`src/rtl/note_sequencer_if.sv`:
```
// rtl/note_sequencer_if.sv - host/tone-generator bus for the note sequencer
interface note_sequencer_if #(
    parameter int ADDR_W = 4,
    parameter int HP_W   = 12,
    parameter int DUR_W  = 12
);
    logic                    sample_tick;
    logic                    wr_en;
    logic [ADDR_W-1:0]       wr_addr;
    logic [HP_W+DUR_W-1:0]   wr_data;
    logic                    start;
    logic                    stop;
    logic [HP_W-1:0]         tone_half_period;
    logic                    tone_en;
    logic [ADDR_W-1:0]       note_idx;
    logic                    busy;
    logic                    done;

    modport master (
        output sample_tick, wr_en, wr_addr, wr_data, start, stop,
        input  tone_half_period, tone_en, note_idx, busy, done
    );

    modport slave (
        input  sample_tick, wr_en, wr_addr, wr_data, start, stop,
        output tone_half_period, tone_en, note_idx, busy, done
    );
endinterface

```
`src/rtl/note_sequencer.sv`:
```
// rtl/note_sequencer.sv - note-table melody sequencer; NOTE_SEQ_LOOP_EN makes playback repeat
module note_sequencer #(
    parameter int DEPTH       = 16,
    parameter int ADDR_W      = 4,
    parameter int HP_W        = 12,
    parameter int DUR_W       = 12,
    parameter int GAP_SAMPLES = 480
) (
    input  logic             clk,
    input  logic             reset,
    note_sequencer_if.slave  bus
);
    localparam int WORD_W = HP_W + DUR_W;
    localparam int GAP_W  = (GAP_SAMPLES > 0) ? $clog2(GAP_SAMPLES + 1) : 1;
    localparam logic [ADDR_W-1:0] LAST_IDX = ADDR_W'(DEPTH - 1);

    typedef enum logic [2:0] {
        S_IDLE,
        S_FETCH,
        S_DECODE,
        S_PLAY,
        S_GAP,
        S_ADVANCE,
        S_FINISH
    } state_t;

    state_t              r_state, w_state_nxt;
    logic [WORD_W-1:0]   r_mem [DEPTH];
    logic [WORD_W-1:0]   r_rd_data;
    logic [DUR_W-1:0]    r_dur_cnt, w_dur_cnt_nxt;
    logic [GAP_W-1:0]    r_gap_cnt, w_gap_cnt_nxt;
    logic [HP_W-1:0]     r_hp, w_hp_nxt;
    logic                r_tone_en, w_tone_en_nxt;
    logic [ADDR_W-1:0]   r_idx, w_idx_nxt;
    logic                r_done, w_done_nxt;
`ifdef NOTE_SEQ_LOOP_EN
    logic                r_empty, w_empty_nxt;
`endif

    logic [HP_W-1:0]     w_rd_hp;
    logic [DUR_W-1:0]    w_rd_dur;

    assign w_rd_hp  = r_rd_data[WORD_W-1:DUR_W];
    assign w_rd_dur = r_rd_data[DUR_W-1:0];

    // Note table: host writes only while idle, sequencer reads with one cycle latency from FETCH
    always_ff @(posedge clk) begin
        if (r_state == S_IDLE && bus.wr_en) begin
            r_mem[bus.wr_addr] <= bus.wr_data;
        end
        if (r_state == S_FETCH) begin
            r_rd_data <= r_mem[r_idx];
        end
    end

    // Next-state and next-output logic; stop overrides everything outside IDLE
    always_comb begin
        w_state_nxt   = r_state;
        w_dur_cnt_nxt = r_dur_cnt;
        w_gap_cnt_nxt = r_gap_cnt;
        w_hp_nxt      = r_hp;
        w_tone_en_nxt = r_tone_en;
        w_idx_nxt     = r_idx;
        w_done_nxt    = 1'b0;
`ifdef NOTE_SEQ_LOOP_EN
        w_empty_nxt   = r_empty;
`endif
        case (r_state)
            S_IDLE: begin
                if (bus.start && !bus.stop) begin
                    w_state_nxt = S_FETCH;
                    w_idx_nxt   = '0;
                end
            end
            S_FETCH: begin
                w_state_nxt = S_DECODE;
            end
            S_DECODE: begin
                if (w_rd_dur == '0) begin
                    w_state_nxt   = S_FINISH;
                    w_hp_nxt      = '0;
                    w_tone_en_nxt = 1'b0;
                    w_done_nxt    = 1'b1;
`ifdef NOTE_SEQ_LOOP_EN
                    w_empty_nxt   = (r_idx == '0);
`endif
                end else begin
                    w_state_nxt   = S_PLAY;
                    w_dur_cnt_nxt = w_rd_dur;
                    w_hp_nxt      = w_rd_hp;
                    w_tone_en_nxt = (w_rd_hp != '0);
                end
            end
            S_PLAY: begin
                if (bus.sample_tick && r_dur_cnt != '0) begin
                    if (r_dur_cnt == DUR_W'(1)) begin
                        w_dur_cnt_nxt = '0;
                        w_tone_en_nxt = 1'b0;
                        if (GAP_SAMPLES > 0) begin
                            w_state_nxt   = S_GAP;
                            w_gap_cnt_nxt = GAP_W'(GAP_SAMPLES);
                        end else begin
                            w_state_nxt   = S_ADVANCE;
                        end
                    end else begin
                        w_dur_cnt_nxt = r_dur_cnt - DUR_W'(1);
                    end
                end
            end
            S_GAP: begin
                if (bus.sample_tick && r_gap_cnt != '0) begin
                    if (r_gap_cnt == GAP_W'(1)) begin
                        w_gap_cnt_nxt = '0;
                        w_state_nxt   = S_ADVANCE;
                    end else begin
                        w_gap_cnt_nxt = r_gap_cnt - GAP_W'(1);
                    end
                end
            end
            S_ADVANCE: begin
                if (r_idx == LAST_IDX) begin
                    w_state_nxt   = S_FINISH;
                    w_hp_nxt      = '0;
                    w_tone_en_nxt = 1'b0;
                    w_done_nxt    = 1'b1;
`ifdef NOTE_SEQ_LOOP_EN
                    w_empty_nxt   = 1'b0;
`endif
                end else begin
                    w_state_nxt = S_FETCH;
                    w_idx_nxt   = r_idx + ADDR_W'(1);
                end
            end
            S_FINISH: begin
`ifdef NOTE_SEQ_LOOP_EN
                // An end marker in entry 0 would spin forever without playing anything
                if (r_empty) begin
                    w_state_nxt = S_IDLE;
                end else begin
                    w_state_nxt = S_FETCH;
                    w_idx_nxt   = '0;
                end
`else
                w_state_nxt = S_IDLE;
`endif
            end
            default: begin
                w_state_nxt = S_IDLE;
            end
        endcase

        if (r_state != S_IDLE && bus.stop) begin
            w_state_nxt   = S_IDLE;
            w_tone_en_nxt = 1'b0;
            w_hp_nxt      = '0;
            w_idx_nxt     = '0;
            w_done_nxt    = 1'b0;
            w_dur_cnt_nxt = '0;
            w_gap_cnt_nxt = '0;
        end
    end

    // State and output registers
    always_ff @(posedge clk) begin
        if (reset) begin
            r_state   <= S_IDLE;
            r_dur_cnt <= '0;
            r_gap_cnt <= '0;
            r_hp      <= '0;
            r_tone_en <= 1'b0;
            r_idx     <= '0;
            r_done    <= 1'b0;
`ifdef NOTE_SEQ_LOOP_EN
            r_empty   <= 1'b0;
`endif
        end else begin
            r_state   <= w_state_nxt;
            r_dur_cnt <= w_dur_cnt_nxt;
            r_gap_cnt <= w_gap_cnt_nxt;
            r_hp      <= w_hp_nxt;
            r_tone_en <= w_tone_en_nxt;
            r_idx     <= w_idx_nxt;
            r_done    <= w_done_nxt;
`ifdef NOTE_SEQ_LOOP_EN
            r_empty   <= w_empty_nxt;
`endif
        end
    end

    assign bus.tone_half_period = r_hp;
    assign bus.tone_en          = r_tone_en;
    assign bus.note_idx         = r_idx;
    assign bus.busy             = (r_state != S_IDLE);
    assign bus.done             = r_done;
endmodule

```
`src/flat_wrapper.sv`:
```
// flat-port wrapper written by rule: the top's interface ports become plain ports
module note_sequencer_flat 
#(
    parameter int DEPTH       = 16,
    parameter int ADDR_W      = 4,
    parameter int HP_W        = 12,
    parameter int DUR_W       = 12,
    parameter int GAP_SAMPLES = 480
)
  (clk, reset, bus_sample_tick, bus_wr_en, bus_wr_addr, bus_wr_data, bus_start, bus_stop, bus_tone_half_period, bus_tone_en, bus_note_idx, bus_busy, bus_done);
  note_sequencer_if #(.ADDR_W(ADDR_W), .HP_W(HP_W), .DUR_W(DUR_W)) bus_i ();
  input  logic clk;
  input  logic reset;
  input wire logic [$bits(bus_i.sample_tick)-1:0] bus_sample_tick;
  input wire logic [$bits(bus_i.wr_en)-1:0] bus_wr_en;
  input wire logic [$bits(bus_i.wr_addr)-1:0] bus_wr_addr;
  input wire logic [$bits(bus_i.wr_data)-1:0] bus_wr_data;
  input wire logic [$bits(bus_i.start)-1:0] bus_start;
  input wire logic [$bits(bus_i.stop)-1:0] bus_stop;
  output wire logic [$bits(bus_i.tone_half_period)-1:0] bus_tone_half_period;
  output wire logic [$bits(bus_i.tone_en)-1:0] bus_tone_en;
  output wire logic [$bits(bus_i.note_idx)-1:0] bus_note_idx;
  output wire logic [$bits(bus_i.busy)-1:0] bus_busy;
  output wire logic [$bits(bus_i.done)-1:0] bus_done;
  assign bus_i.sample_tick = bus_sample_tick;
  assign bus_i.wr_en = bus_wr_en;
  assign bus_i.wr_addr = bus_wr_addr;
  assign bus_i.wr_data = bus_wr_data;
  assign bus_i.start = bus_start;
  assign bus_i.stop = bus_stop;
  assign bus_tone_half_period = bus_i.tone_half_period;
  assign bus_tone_en = bus_i.tone_en;
  assign bus_note_idx = bus_i.note_idx;
  assign bus_busy = bus_i.busy;
  assign bus_done = bus_i.done;
  note_sequencer #(.DEPTH(DEPTH), .ADDR_W(ADDR_W), .HP_W(HP_W), .DUR_W(DUR_W), .GAP_SAMPLES(GAP_SAMPLES)) u_core (.clk(clk), .reset(reset), .bus(bus_i));
endmodule
```
`config.mk`:
```
export PLATFORM = ihp-sg13g2
export DESIGN_NAME = note_sequencer_flat
export DESIGN_NICKNAME = d
export VERILOG_FILES = /design/src/rtl/note_sequencer_if.sv /design/src/rtl/note_sequencer.sv /design/src/flat_wrapper.sv
export SDC_FILE = /design/constraint.sdc
export NUM_CORES = 1
export LEC_CHECK = 0
export ABC_CLOCK_PERIOD_IN_PS = 1200
export BUFFER_PORTS_ARGS = -buffer_cell sg13g2_buf_2
export CORE_ASPECT_RATIO = 0.6
export CORE_MARGIN = 20
export CORE_UTILIZATION = 55
export DETAILED_ROUTE_END_ITERATION = 8
export GPL_TIMING_DRIVEN = 0
export PLACE_DENSITY = 0.75
export SLEW_MARGIN = 10
export SYNTH_ARGS = -nofsm -noshare
export SYNTH_HDL_FRONTEND = slang
export SYNTH_SLANG_ARGS = --single-unit
export TNS_END_PERCENT = 100
```
`constraint.sdc`:
```
create_clock -name clk -period 1.2 [get_ports clk]
set_input_delay 0.06 -clock clk [delete_from_list [all_inputs] [get_ports clk]]
set_output_delay 0.06 -clock clk [all_outputs]
set_load 0.01 [all_outputs]
```
After elaboration in Yosys (flattened, before gate mapping). Memories as Yosys holds them, arrays and structs flattened. A register that Yosys moved wholly into a read port is not among the register bits. Cells that the tools add are included.

Register bits: 42. RAM bits: 384. Input bits: 34. Output and inout bits: 19. Word-level logic and storage cells: 84. Memories kept: 1.

Memories: u_core.r_mem (depth 16, bits a word 24, rd ports 1, clocked after Yosys merged registers in 1, wr ports 1, RTL line note_sequencer.sv:28) `logic [WORD_W-1:0] r_mem [DEPTH];`.

Add/sub/neg operators: 3. Equality and inequality tests: 16. Multiplexer cells: 33. Reductions and logical operators: 24.

Operator list (count): 12-bit 2-to-1 mux (5); 12-bit one-hot mux with 2 select lines (2); 9-bit 2-to-1 mux (4); 12-bit nonzero test (2); 3-bit 2-to-1 mux (7); 3-bit one-hot mux with 6 select lines (1); 9-bit one-hot mux with 2 select lines (1); 12-bit by 1-bit == test with 1-bit output (second input constant) (1); 12-bit logical NOT (1); 12-bit by 1-bit subtractor with 12-bit output (second input constant) (1); 2-bit by 1-bit != test with 1-bit output (second input constant) (5); 9-bit by 1-bit == test with 1-bit output (second input constant) (1); 9-bit nonzero test (1); 9-bit by 1-bit subtractor with 9-bit output (second input constant) (1); 1-bit 2-to-1 mux (8); 4-bit 2-to-1 mux (2); 4-bit one-hot mux with 2 select lines (1); 4-bit AND reduction (2); 2-bit nonzero test (4); 3-bit by 2-bit == test with 1-bit output (second input constant) (2); 3-bit == test (second input constant) (2); 2-bit != test (second input constant) (3); 3-bit AND reduction (2); 3-bit nonzero test (2); other kinds (11) (15).

Logic depth before layout (Yosys ltp). Gate-level depths: netlist (run 1).

Word-level depth: 4. Gate-level depth with buffers: 10. Depth with buffers taken out: 6.

Least setup slack after synthesis (run 1). No wires, ideal clock.

Path kind: flip-flop to flip-flop. Start point: register u_core.r_idx[0], in the netlist u_core.bus.note_idx[0]. End point: register u_core.r_rd_data[0] (read register of u_core.r_mem). Setup time: 0.120 ns. Arrival time: 1.176 ns. Data required time: 1.080 ns. Slack: -0.096 ns. Cell stages (with the launch flop): 7. Buffers on the path: 2. Clock period less this slack: 1.296 ns. Cells stage by stage: dfrbpq_1 -> buf_2 -> buf_1 -> mux4_1 -> mux2_1 -> a22oi_1 -> nand2_1.

RTL lines: start: declaration (RTL line note_sequencer.sv:34) `logic [ADDR_W-1:0] r_idx, w_idx_nxt;`; start signal: assignment (RTL line note_sequencer.sv:182) `r_idx <= w_idx_nxt;`; end: declaration (RTL line note_sequencer.sv:29) `logic [WORD_W-1:0] r_rd_data;`.

Final worst setup path (run 1).
Start point: register u_core.r_state[1]. End point: memory u_core.r_mem[5][0] in the netlist's numbering.

Word-level cells in the longest chain between the ends: 4.

RTL lines: start: declaration (RTL line note_sequencer.sv:27) `state_t r_state, w_state_nxt;`; start signal: assignment (RTL line note_sequencer.sv:177) `r_state <= w_state_nxt;`; 3-bit logical NOT (RTL line note_sequencer.sv:48) `if (r_state == S_IDLE && bus.wr_en) begin`; 1-bit logical AND (RTL line note_sequencer.sv:48); 1-bit 2-to-1 mux (RTL line note_sequencer.sv:48); 1-bit 2-to-1 mux (implied by the code) (RTL line note_sequencer.sv:49) `r_mem[bus.wr_addr] <= bus.wr_data;`; end: declaration (RTL line note_sequencer.sv:28).

No other way between the ends.

==> results.ini, run 1 <==
[outcome]
status=complete, but fails checks
failed_checks=max-fanout violations, negative setup slack

[sta]
setup_violations=450
drv_fanout=1
post-route-period-util_pct=131
final_hold_viol_count=0
relSlewSlack_pct=89.1
setup_tns_ns=-119.19
slew_violations=0
skew_ns=0.0115
worst_slew_pin_slew_ns=0.273
setup_ws_ns=-0.366
max_freq_mhz=638
fin_crit_ns=1.57
rsz0062_at_grt=yes

[global_route]
grt_antenna_before_repair=0
grt_pass1_wl_um=123000
grt_max_degree=17
grt_overflow=0
grt_pass1_vias=15000
grt_usage_pct=11.4

[yosys]
syn-cell-area_um2=39000
avgSynthCellArea_um2=26.1
ys_seq_area_share_pct=56.5
synth_cell_type_count=39
yosys_warnings=1
ys_seq_elements=450
synth_cells=1497

[die]
taps=0
dieArea_um2=94600
rows=53
ios=53
die_y_um=246
core-area_um2=68900
die_x_um=384
initial_core_util_pct=56.7

[route]
drc=0
ant_nets=0
first_pass_iters=4
wl_per_cell_um=38.0
vias=14300
first_iter_violations=949
routed_wirelength_um=87900
vias_per_cell=6.17

[power]
power_density_nw_per_um2=849
p_leak_nw=1580
peakVddDrop_uv=14500

[clocking]
numClockSinks=450
tritoncts=done
h-tree-depth=4
cts_made_buffers=74
clk_path_buf_depth=3
worstSkewPairLatency_ns=0.33
root_buffer=buf_16
cts.clk_slew.worst_paths_ns=0.03

[critical_path]
rrSetupSlack_ns=-0.37
r2r_cells=13
cp_max_fo=5
crit_path_start_kind=flip-flop
required_ns=1.39
cp-end-kind=flip-flop
r2r_start=u_core.r_state[1]
worstSetupPathType=flip-flop to flip-flop
reg2reg_to=u_core.r_mem[5][0]
worstPathArrival_ns=1.76

[run]
cap_violations=0

[place]
gp_congestion=0.464
io_buffers=24
post-dp-hpwl_um=57200

[finish]
area_delta_synth_final_pct=37.1
drive_gt1_share_pct=19.3
antenna_cells=0
finalNetCount=2342
final_util_pct=77.7

[min_path]
hold_path_class=input port to flip-flop
holdPathStages=2
worstHoldStart=bus_wr_data[4]
hold_end=u_core.r_mem[15][4]

## how the worst max path moves through the flow
stage,from,endpoint,slack [ns],cells after the start
2_1_floorplan,u_core.bus.note_idx[0],u_core.r_rd_data[0],-0.05,7
3_3_place_gp,u_core.bus.note_idx[0],u_core.r_rd_data[12],-0.57,7
3_5_place_dp,u_core.r_state[2],u_core.r_mem[8][9],-0.91,11
4_1_cts,u_core.r_state[2],u_core.r_mem[2][2],-0.34,10
5_1_grt,u_core.r_state[1],u_core.r_mem[5][15],-0.44,13
6_report,u_core.r_state[1],u_core.r_mem[5][0],-0.37,13
## cell families (layout without fill, tap and decap cells)
logic type             after synthesis  count (layout)  share of synthesized area, %
XOR/XNOR                             1               1                        0.0372
multiplexers                       531             531                          29.6
flip-flops                         450             450                          56.5
AO/OA/AOI/OAI                      111             111                          2.98
other                                1             450                        0.0186
AND/OR/NAND/NOR                    203             203                          4.62
buffers and inverters              200             568                          6.29
## metrics by stage
step / instances / hold WS (ns) / worst slack [ns] / cell area [um2] / power [W]
after global routing: 2314 / 0.00169 / -0.438 / 53500 / 0.0466
after floorplan: 1946 / 0.204 / -0.0508 / 42300 / 0.0287
after global placement: 1970 / 0.291 / -0.565 / 42500 / 0.0298
after detailed placement: 2071 / 0.289 / -0.912 / 43300 / 0.0301
final: 2314 / 0.0462 / -0.366 / 53500 / 0.0454
after CTS: 2247 / 0.00230 / -0.344 / 51800 / 0.0450
## what timing repair did
| item | 4_1_cts | 5_1_grt |
|---|---|---|
| hold endpoints to repair | 21 | 3 |
| hold buffers | 7 | 2 |
| resized for setup | 443 | 144 |
| pin swaps | 86 | 63 |
| setup buffers | 96 | 88 |
| endpoints found under the setup margin | 451 | 450 |
## flip-flops by register name (all words and copies together), names as in the netlist
signal / cells
u_core.r_gap_cnt: 9
u_core.r_dur_cnt: 12
u_core.bus.note_idx: 4
u_core.r_rd_data: 24
u_core.bus.tone_half_period: 12
u_core.bus.tone_en: 1
u_core.bus.done: 1
u_core.r_mem: 384
u_core.r_state: 3
## critical path, cell delays in order, from the launching register on
cell and delay [ns]:
dfrbpq_2 0.18, buf_8 0.08, nor3_2 0.13, buf_8 0.12, buf_8 0.07, nand4_1 0.08, buf_2 0.12, buf_8 0.08
nor2_2 0.06, buf_8 0.10, buf_16 0.07, buf_2 0.08, buf_8 0.07, mux2_1 0.16
## metal layers
metal | wire (um) | vias to the layer above | track usage (%)
Metal1 | - | 7072 | -
Metal2 | 44300 | 6812 | 25.9
Metal5 | 18 | - | 0
Metal4 | 2280 | 2 | 0.169
Metal3 | 41300 | 392 | 20.1
## cell usage in the layout, fill, tap and decap left out, types with 42 or more instances in the layout
master	n
tiehi	450
dfrbpq_1	444
mux2_1	432
buf_16	192
buf_1	164
buf_8	111
mux4_1	96
buf_2	65
nand2_1	57
a22oi_1	42
## report_power, final
group          internal (W)  total, W  switching, W
sequential           0.0247    0.0261       0.00139
clock               0.00992    0.0148       0.00490
combinational       0.00273   0.00449       0.00176
total                0.0374    0.0454       0.00804
## final cells by class
type | count | area, um2
plain buffers | 168 | 3310
inverters | 16 | 92.5
flip-flops and latches | 450 | 22100
tie cells | 450 | 3270
fillers | 2244 | 15300
multi-input cells | 846 | 14700
repair buffers | 302 | 6380
clock buffers | 82 | 3720
## cells in the mapped netlist, drive strengths merged
library cell  instances  area, um2
dfrbpq              450      22000
mux2                435       7890
buf                 184       2370
mux4                 96       3660
nand2                61        446
nor2                 50        377
a22oi                42        456
a21oi                37        396
o21ai                27        245
inv                  16       88.9
nor3                 15        165
nor4                 13        163
nand2b               12        109
and2                 11       99.8
nand3                 8       72.6
nor2b                 8       76.2
nand4                 7       76.2
nand3b                5       63.5
or2                   5       45.4
a21o                  3       38.1
and4                  3       43.5
a221oi                2       29.0
and3                  2       25.4
or3                   2       25.4
or4                   1       14.5
tiehi                 1       7.26
xnor2                 1       14.5
Note: power is estimated with default switching activity, not from simulation.
==> inputs of run 2 (changes only) <==
--- a/config.mk
+++ b/config.mk
@@ -13,6 +13,7 @@
 export DETAILED_ROUTE_END_ITERATION = 8
 export GPL_TIMING_DRIVEN = 0
 export PLACE_DENSITY = 0.75
+export SETUP_SLACK_MARGIN = 0.05
 export SLEW_MARGIN = 10
 export SYNTH_ARGS = -nofsm -noshare
 export SYNTH_HDL_FRONTEND = slang
==> run 2 against run 1 <==
The flow still finishes with violations (max-fanout violations, negative setup slack). Count of clock-buffer cells in the layout unchanged. Highest routed layer unchanged. Cell count down 1.1%. Non-clock buffer count down 26. Via count down 3.4%. Total power down 0.70%. Routed wire length down 6.9%. Combinational power down 3%. Critical path depth down 1. Sequential power about the same.
==> results.ini, run 2 (synthesized netlist as in run 1, its figures left out) <==
[place]
post-dp-hpwl_um=57600  ; was 57,200 um
io_buffers=24  ; unchanged
placedCellCount=2071  ; unchanged
gp_congestion=0.465  ; was 0.464
dp_slack_ns=-0.891  ; was -0.912 ns

[sta]
setup_violations=447  ; was 450
skew_ns=0.0109  ; was 0.0115 ns
rsz0062_at_grt=yes  ; unchanged
slew_violations=0  ; unchanged
fin_crit_ns=1.58  ; was 1.57 ns
worst_slew_pin_slew_ns=0.309  ; was 0.273 ns
setup_ws_ns=-0.379  ; was -0.366 ns
drv_fanout=1  ; unchanged
final_hold_viol_count=0  ; unchanged
setup_tns_ns=-115.02  ; was -119.19 ns
max_freq_mhz=633  ; was 638 MHz
relSlewSlack_pct=87.7  ; was 89.1%
post-route-period-util_pct=132  ; was 131%

[critical_path]
slowest_stage=dfrbpq_1  ; was dfrbpq_2
worstSetupPathType=flip-flop to flip-flop  ; unchanged
cp-end-kind=flip-flop  ; unchanged
rrSetupSlack_ns=-0.38  ; was -0.37 ns
cp_max_fo=6  ; was 5
r2r_start=u_core.r_state[1]  ; unchanged
cpPeakStageDelay_ns=0.17  ; was 0.18 ns
reg2reg_to=u_core.r_mem[9][23]  ; was u_core.r_mem[5][0]
crit_path_start_kind=flip-flop  ; unchanged
required_ns=1.40  ; was 1.39 ns
cp_common_cell=buf_8  ; unchanged
r2r_cells=12  ; was 13
worstPathArrival_ns=1.78  ; was 1.76 ns
critical_path.cell_chain=buf_4, nor3_2, buf_8, nand2_2, or3_1, buf_8, buf_8, nor2_2, buf_8, buf_1, buf_8, mux2_1  ; was buf_8, nor3_2, buf_8, buf_8, nand4_1, buf_2, buf_8, nor2_2, buf_8, buf_16, buf_2, buf_8, mux2_1

[min_path]
worstHoldStart=bus_wr_data[11]  ; was bus_wr_data[4]
holdPathStages=2  ; unchanged
hold_end=u_core.r_mem[2][11]  ; was u_core.r_mem[15][4]
hold_path_class=input port to flip-flop  ; unchanged

[finish]
reg.largest.list=u_core.r_mem: 384 flops, u_core.r_rd_data: 24 flops  ; unchanged
final_common_cell=tiehi  ; unchanged
fillCellCount=2400  ; was 2,244
mostFrequentLayoutCells=450 x tiehi, 447 x dfrbpq_1, 434 x mux2_1, 173 x buf_16, 166 x buf_1  ; was 450 x tiehi, 444 x dfrbpq_1, 432 x mux2_1, 192 x buf_16, 164 x buf_1
largest_reg_flops=384  ; unchanged
final_util_pct=75.9  ; was 77.7%
area_delta_synth_final_pct=33.8  ; was 37.1%
regMostFlops=u_core.r_mem  ; unchanged
final_cell_count_no_fill=2288  ; was 2,314
drive_gt1_share_pct=17.5  ; was 19.3%
finalNetCount=2316  ; was 2,342
antenna_cells=0  ; unchanged

[power]
power_density_nw_per_um2=864  ; was 849 nW/um2
pwr-share-seq_pct=57.8  ; was 57.5%
p_int_w=0.0374  ; about the same
switching_share_pct=17.2  ; was 17.7%
p_switching_w=0.00778  ; was 0.00804 W
p_leak_nw=1610  ; was 1580 nW
peakVddDrop_uv=46400  ; was 14,500 uV
pwr-share-clk_pct=32.6  ; about the same
comb_power_share_pct=9.6  ; was 9.9%

[route]
ant_nets=0  ; unchanged
first_pass_iters=6  ; was 4
vias_per_cell=6.03  ; was 6.17
routed_wirelength_um=81900  ; was 87,900 um
wl_per_cell_um=35.8  ; was 38.0 um
first_iter_violations=818  ; was 949
vias=13800  ; was 14,300
drc=0  ; unchanged

[die]
rows=53  ; unchanged
dieArea_um2=94600  ; unchanged
ios=53  ; unchanged
core-area_um2=68900  ; unchanged
die_x_um=384  ; unchanged
die_y_um=246  ; unchanged
initial_core_util_pct=56.7  ; unchanged
taps=0  ; unchanged

[outcome]
status=complete, but fails checks  ; unchanged
failed_checks=max-fanout violations, negative setup slack  ; unchanged

[clocking]
worstSkewPairLatency_ns=0.32  ; was 0.33 ns
numClockSinks=450  ; unchanged
cts_made_buffers=74  ; unchanged
root_buffer=buf_16  ; unchanged
tritoncts=done  ; unchanged
cts.clk_slew.worst_paths_ns=0.03  ; about the same
h-tree-depth=4  ; unchanged
clk_path_buf_depth=3  ; unchanged

[global_route]
grt_antenna_before_repair=0  ; unchanged
grt_pass1_vias=14800  ; was 15,000
grt_pass1_wl_um=120000  ; was 123,000 um
grt_overflow=0  ; unchanged
grt_max_degree=17  ; unchanged
grt_usage_pct=11.1  ; was 11.4%

[run]
cap_violations=0  ; unchanged

run 2: worst max-delay path by stage:
stage	startpoint	end	slack, ns	depth (start not counted)
final	u_core.r_state[1]	u_core.r_mem[9][23]	-0.38	12
after global routing	u_core.r_state[1]	u_core.r_mem[4][11]	-0.46	13
after CTS	u_core.r_state[2]	u_core.r_mem[8][8]	-0.42	12
after detailed placement	u_core.r_state[2]	u_core.r_mem[8][8]	-0.89	11
after global placement	u_core.bus.note_idx[1]	u_core.r_rd_data[12]	-0.58	7
after floorplan	u_core.r_state[0]	u_core.r_mem[8][10]	-0.04	9
run 2: metal layers:
layer,GRT usage [%],routed length (um),part of all wire (%)
Metal2,24.6,40200,49
Metal3,20.1,40000,49
Metal4,0.182,1640,2.0
Metal5,0,48,0.059
run 2: power groups by stage:
| stage | registers, W | logic, W | clock network (W) |
|---|---|---|---|
| 6_report | 0.0261 | 0.00435 | 0.0147 |
| 5_1_grt | 0.0263 | 0.00473 | 0.0153 |
| 4_1_cts | 0.0260 | 0.00424 | 0.0147 |
| 3_5_place_dp | 0.0261 | 0.00396 | 0 |
| 3_3_place_gp | 0.0260 | 0.00379 | 0 |
| 2_1_floorplan | 0.0256 | 0.00312 | 0 |
run 2: stage by stage:
step	hold slack [ns]	total power [W]	instance area, um2
after floorplan	0.204	0.0287	42500
after global placement	0.286	0.0298	42800
after detailed placement	0.289	0.0301	43500
after CTS	0.00191	0.0450	51500
after global routing	0.00835	0.0463	52300
final	0.0447	0.0451	52300
run 2: worst max-delay path: cells and delay by family, from the launching register on:
kind | cells | cell delay, ns
muxes | 1 | 0.15
and+or+nand+nor | 4 | 0.46
buffers and inverters | 7 | 0.68
DFF | 1 | 0.17
run 2: area by class of cell:
| class | instances | area, um2 | share of cell area [%] |
|---|---|---|---|
| inverters | 16 | 88.9 | 0.170 |
| multi-input cells | 846 | 14600 | 28.0 |
| repair buffers | 263 | 5070 | 9.71 |
| clock buffers | 82 | 3720 | 7.12 |
| plain buffers | 181 | 3440 | 6.58 |
| tie cells | 450 | 3270 | 6.25 |
| flip-flops and latches | 450 | 22100 | 42.2 |
run 2: what timing repair did:
item / CTS / global route
hold buffers: 7 / 0
setup buffers: 88 / 43
hold endpoints to repair: 14 / 0
endpoints found under the setup margin: 451 / 451
resized for setup: 361 / 66
pin swaps: 63 / 32
==> inputs of run 3 (changes only) <==
--- a/config.mk
+++ b/config.mk
@@ -9,10 +9,10 @@
 export BUFFER_PORTS_ARGS = -buffer_cell sg13g2_buf_2
 export CORE_ASPECT_RATIO = 0.6
 export CORE_MARGIN = 20
-export CORE_UTILIZATION = 55
+export CORE_UTILIZATION = 35
 export DETAILED_ROUTE_END_ITERATION = 8
 export GPL_TIMING_DRIVEN = 0
-export PLACE_DENSITY = 0.75
+export PLACE_DENSITY = 0.5
 export SETUP_SLACK_MARGIN = 0.05
 export SLEW_MARGIN = 10
 export SYNTH_ARGS = -nofsm -noshare
==> run 3 against run 2 <==
The flow still finishes with violations (max-fanout violations, negative setup slack). Total power about the same. Global-route usage decreased by 3.4 points. Combinational power increased by 0.9%. Die area increased by 49%. Non-clock buffer count increased by 40. Critical path depth decreased by 1. Clock skew increased by 0.0014 ns. Critical path type unchanged.
==> results.ini, run 3 (synthesized netlist as in run 1, its figures left out) <==
[outcome]
failed_checks=max-fanout violations, negative setup slack  ; unchanged
status=complete, but fails checks  ; unchanged

[sta]
post-route-period-util_pct=128  ; was 132%
relSlewSlack_pct=88.6  ; was 87.7%
max_freq_mhz=653  ; was 633 MHz
worst_slew_pin_slew_ns=0.287  ; was 0.309 ns
slew_violations=0  ; unchanged
setup_violations=448  ; was 447
final_hold_viol_count=0  ; unchanged
setup_tns_ns=-99.49  ; was -115.02 ns
skew_ns=0.0123  ; was 0.0109 ns
rsz0062_at_grt=yes  ; unchanged
setup_ws_ns=-0.333  ; was -0.379 ns
fin_crit_ns=1.53  ; was 1.58 ns
timing.hold.ws_ns=0.0538  ; was 0.0447 ns
drv_fanout=1  ; unchanged

[global_route]
grt_usage_pct=7.71  ; was 11.1%
grt_pass1_wl_um=121000  ; was 120,000 um
grt_pass1_vias=14800  ; about the same
grt_antenna_before_repair=0  ; unchanged
grt_max_degree=17  ; unchanged
grt_overflow=0  ; unchanged

[die]
taps=0  ; unchanged
rows=67  ; was 53
dieArea_um2=141000  ; was 94,600 um2
die_y_um=299  ; was 246 um
die_x_um=471  ; was 384 um
core-area_um2=109000  ; was 68,900 um2
initial_core_util_pct=35.8  ; was 56.7%
ios=53  ; unchanged

[critical_path]
worstSetupPathType=flip-flop to flip-flop  ; unchanged
crit_path_start_kind=flip-flop  ; unchanged
cp_max_fo=8  ; was 6
required_ns=1.40  ; about the same
cp-end-kind=flip-flop  ; unchanged
worstPathArrival_ns=1.73  ; was 1.78 ns

[run]
cap_violations=0  ; unchanged

[clocking]
tritoncts=done  ; unchanged
clk_path_buf_depth=3  ; unchanged
cts.clk_slew.worst_paths_ns=0.03  ; about the same
root_buffer=buf_16  ; unchanged
h-tree-depth=4  ; unchanged
cts_made_buffers=74  ; unchanged
worstSkewPairLatency_ns=0.32  ; about the same
numClockSinks=450  ; unchanged

[place]
place_area_um2=43500  ; unchanged
gp_congestion=0.455  ; was 0.465
io_buffers=24  ; unchanged
placedCellCount=2071  ; unchanged
post-dp-hpwl_um=62800  ; was 57,600 um

[power]
power_density_nw_per_um2=841  ; was 864 nW/um2
p_int_w=0.0374  ; about the same
switching_share_pct=17.2  ; about the same
pwr-share-clk_pct=32.8  ; was 32.6%
pwr-share-seq_pct=57.5  ; was 57.8%
p_switching_w=0.00776  ; was 0.00778 W
comb_power_share_pct=9.7  ; was 9.6%
peakVddDrop_uv=7380  ; was 46,400 uV
p_leak_nw=4010  ; was 1610 nW

[finish]
area_delta_synth_final_pct=37.6  ; was 33.8%
mostFrequentLayoutCells=450 x tiehi, 447 x dfrbpq_1, 427 x mux2_1, 191 x buf_16, 162 x buf_1  ; was 450 x tiehi, 447 x dfrbpq_1, 434 x mux2_1, 173 x buf_16, 166 x buf_1
final_cell_count_no_fill=2328  ; was 2,288
final_util_pct=49.3  ; was 75.9%
regMostFlops=u_core.r_mem  ; unchanged
reg.largest.list=u_core.r_mem: 384 flops, u_core.r_rd_data: 24 flops  ; unchanged
antenna_cells=0  ; unchanged
fillCellCount=5729  ; was 2,400
finalNetCount=2356  ; was 2,316
largest_reg_flops=384  ; unchanged
final_cell_area_um2=53700  ; was 52,300 um2
final_common_cell=tiehi  ; unchanged
drive_gt1_share_pct=19.1  ; was 17.5%

[route]
vias=13200  ; was 13,800
drt-metal2-wl_um=37800  ; was 40,200 um
wl_per_cell_um=36.3  ; was 35.8 um
first_pass_iters=4  ; was 6
route.metal4.wl_um=691  ; was 1640 um
vias_per_cell=5.69  ; was 6.03
ant_nets=0  ; unchanged
drc=0  ; unchanged
wl_metal3_um=46000  ; was 40,000 um
routed_wirelength_um=84600  ; was 81,900 um
first_iter_violations=516  ; was 818

[min_path]
hold_path_class=input port to flip-flop  ; unchanged

==> run 3: cell types whose count changed in the layout (fill, tap and decap cells not counted), sizes merged <==
| cell | delta |
|---|---|
| buf | +26 |
| dlygate4sd3 | +14 |
==> run 3: routing by layer <==
layer / part of all wire (%) / vias up / GRT usage, %
Metal5: 0.019 / - / 0
Metal4: 0.82 / 6 / 0.0328
Metal3: 54 / 111 / 15.5
Metal2: 45 / 6040 / 15.1
Metal1: - / 7080 / -
==> run 3: what timing repair did <==
| item | 4_1_cts | 5_1_grt |
|---|---|---|
| endpoints found under the hold margin | 88 | 0 |
| setup endpoints to repair | 451 | 451 |
| hold buffers | 21 | 0 |
| resized for setup | 435 | 103 |
| pin swaps | 65 | 60 |
| setup buffers | 101 | 68 |
==> run 3: per-stage QoR <==
step,total power [W],worst slack (ns)
after floorplan,0.0287,-0.0400
after global placement,0.0300,-0.771
after detailed placement,0.0302,-0.991
after CTS,0.0453,-0.445
after global routing,0.0466,-0.434
final,0.0452,-0.333
==> run 3: layout make-up <==
type | instances | area [um2] | area share, %
Buffer | 180 | 3570 | 6.65
Clock buffer | 82 | 3720 | 6.93
Inverter | 16 | 88.9 | 0.166
Multi-Input combinational cell | 846 | 14700 | 27.3
Sequential cell | 450 | 22100 | 41.1
Tie cell | 450 | 3270 | 6.08
Timing Repair Buffer | 304 | 6340 | 11.8
==> run 3: worst paths after layout <==
check	start	endpoint	slack, ns	depth (start not counted)
max	u_core.r_state[1]	u_core.r_mem[8][22]	-0.33	11
max reg2reg	u_core.r_state[1]	u_core.r_mem[8][22]	-0.33	11
min	bus_wr_data[14]	u_core.r_mem[14][14]	0.05	2
min reg2reg	u_core.r_rd_data[12]	u_core.r_rd_data[12]	0.30	2
==> run 3: critical path: stages, from the launching register on <==
cell and delay, ns:
dfrbpq_1 0.17, buf_4 0.09, nor3_2 0.11, buf_8 0.11, nand2_2 0.06, or3_1 0.16
buf_8 0.09, nor3_2 0.16, buf_8 0.15, buf_16 0.08, buf_16 0.07, mux2_1 0.15
==> run 3: power groups by stage <==
stage	Combinational [W]	Clock (W)	Sequential (W)
2_1_floorplan	0.00312	0	0.0256
3_3_place_gp	0.00394	0	0.0260
3_5_place_dp	0.00404	0	0.0261
4_1_cts	0.00435	0.0150	0.0260
5_1_grt	0.00481	0.0155	0.0262
6_report	0.00439	0.0148	0.0260
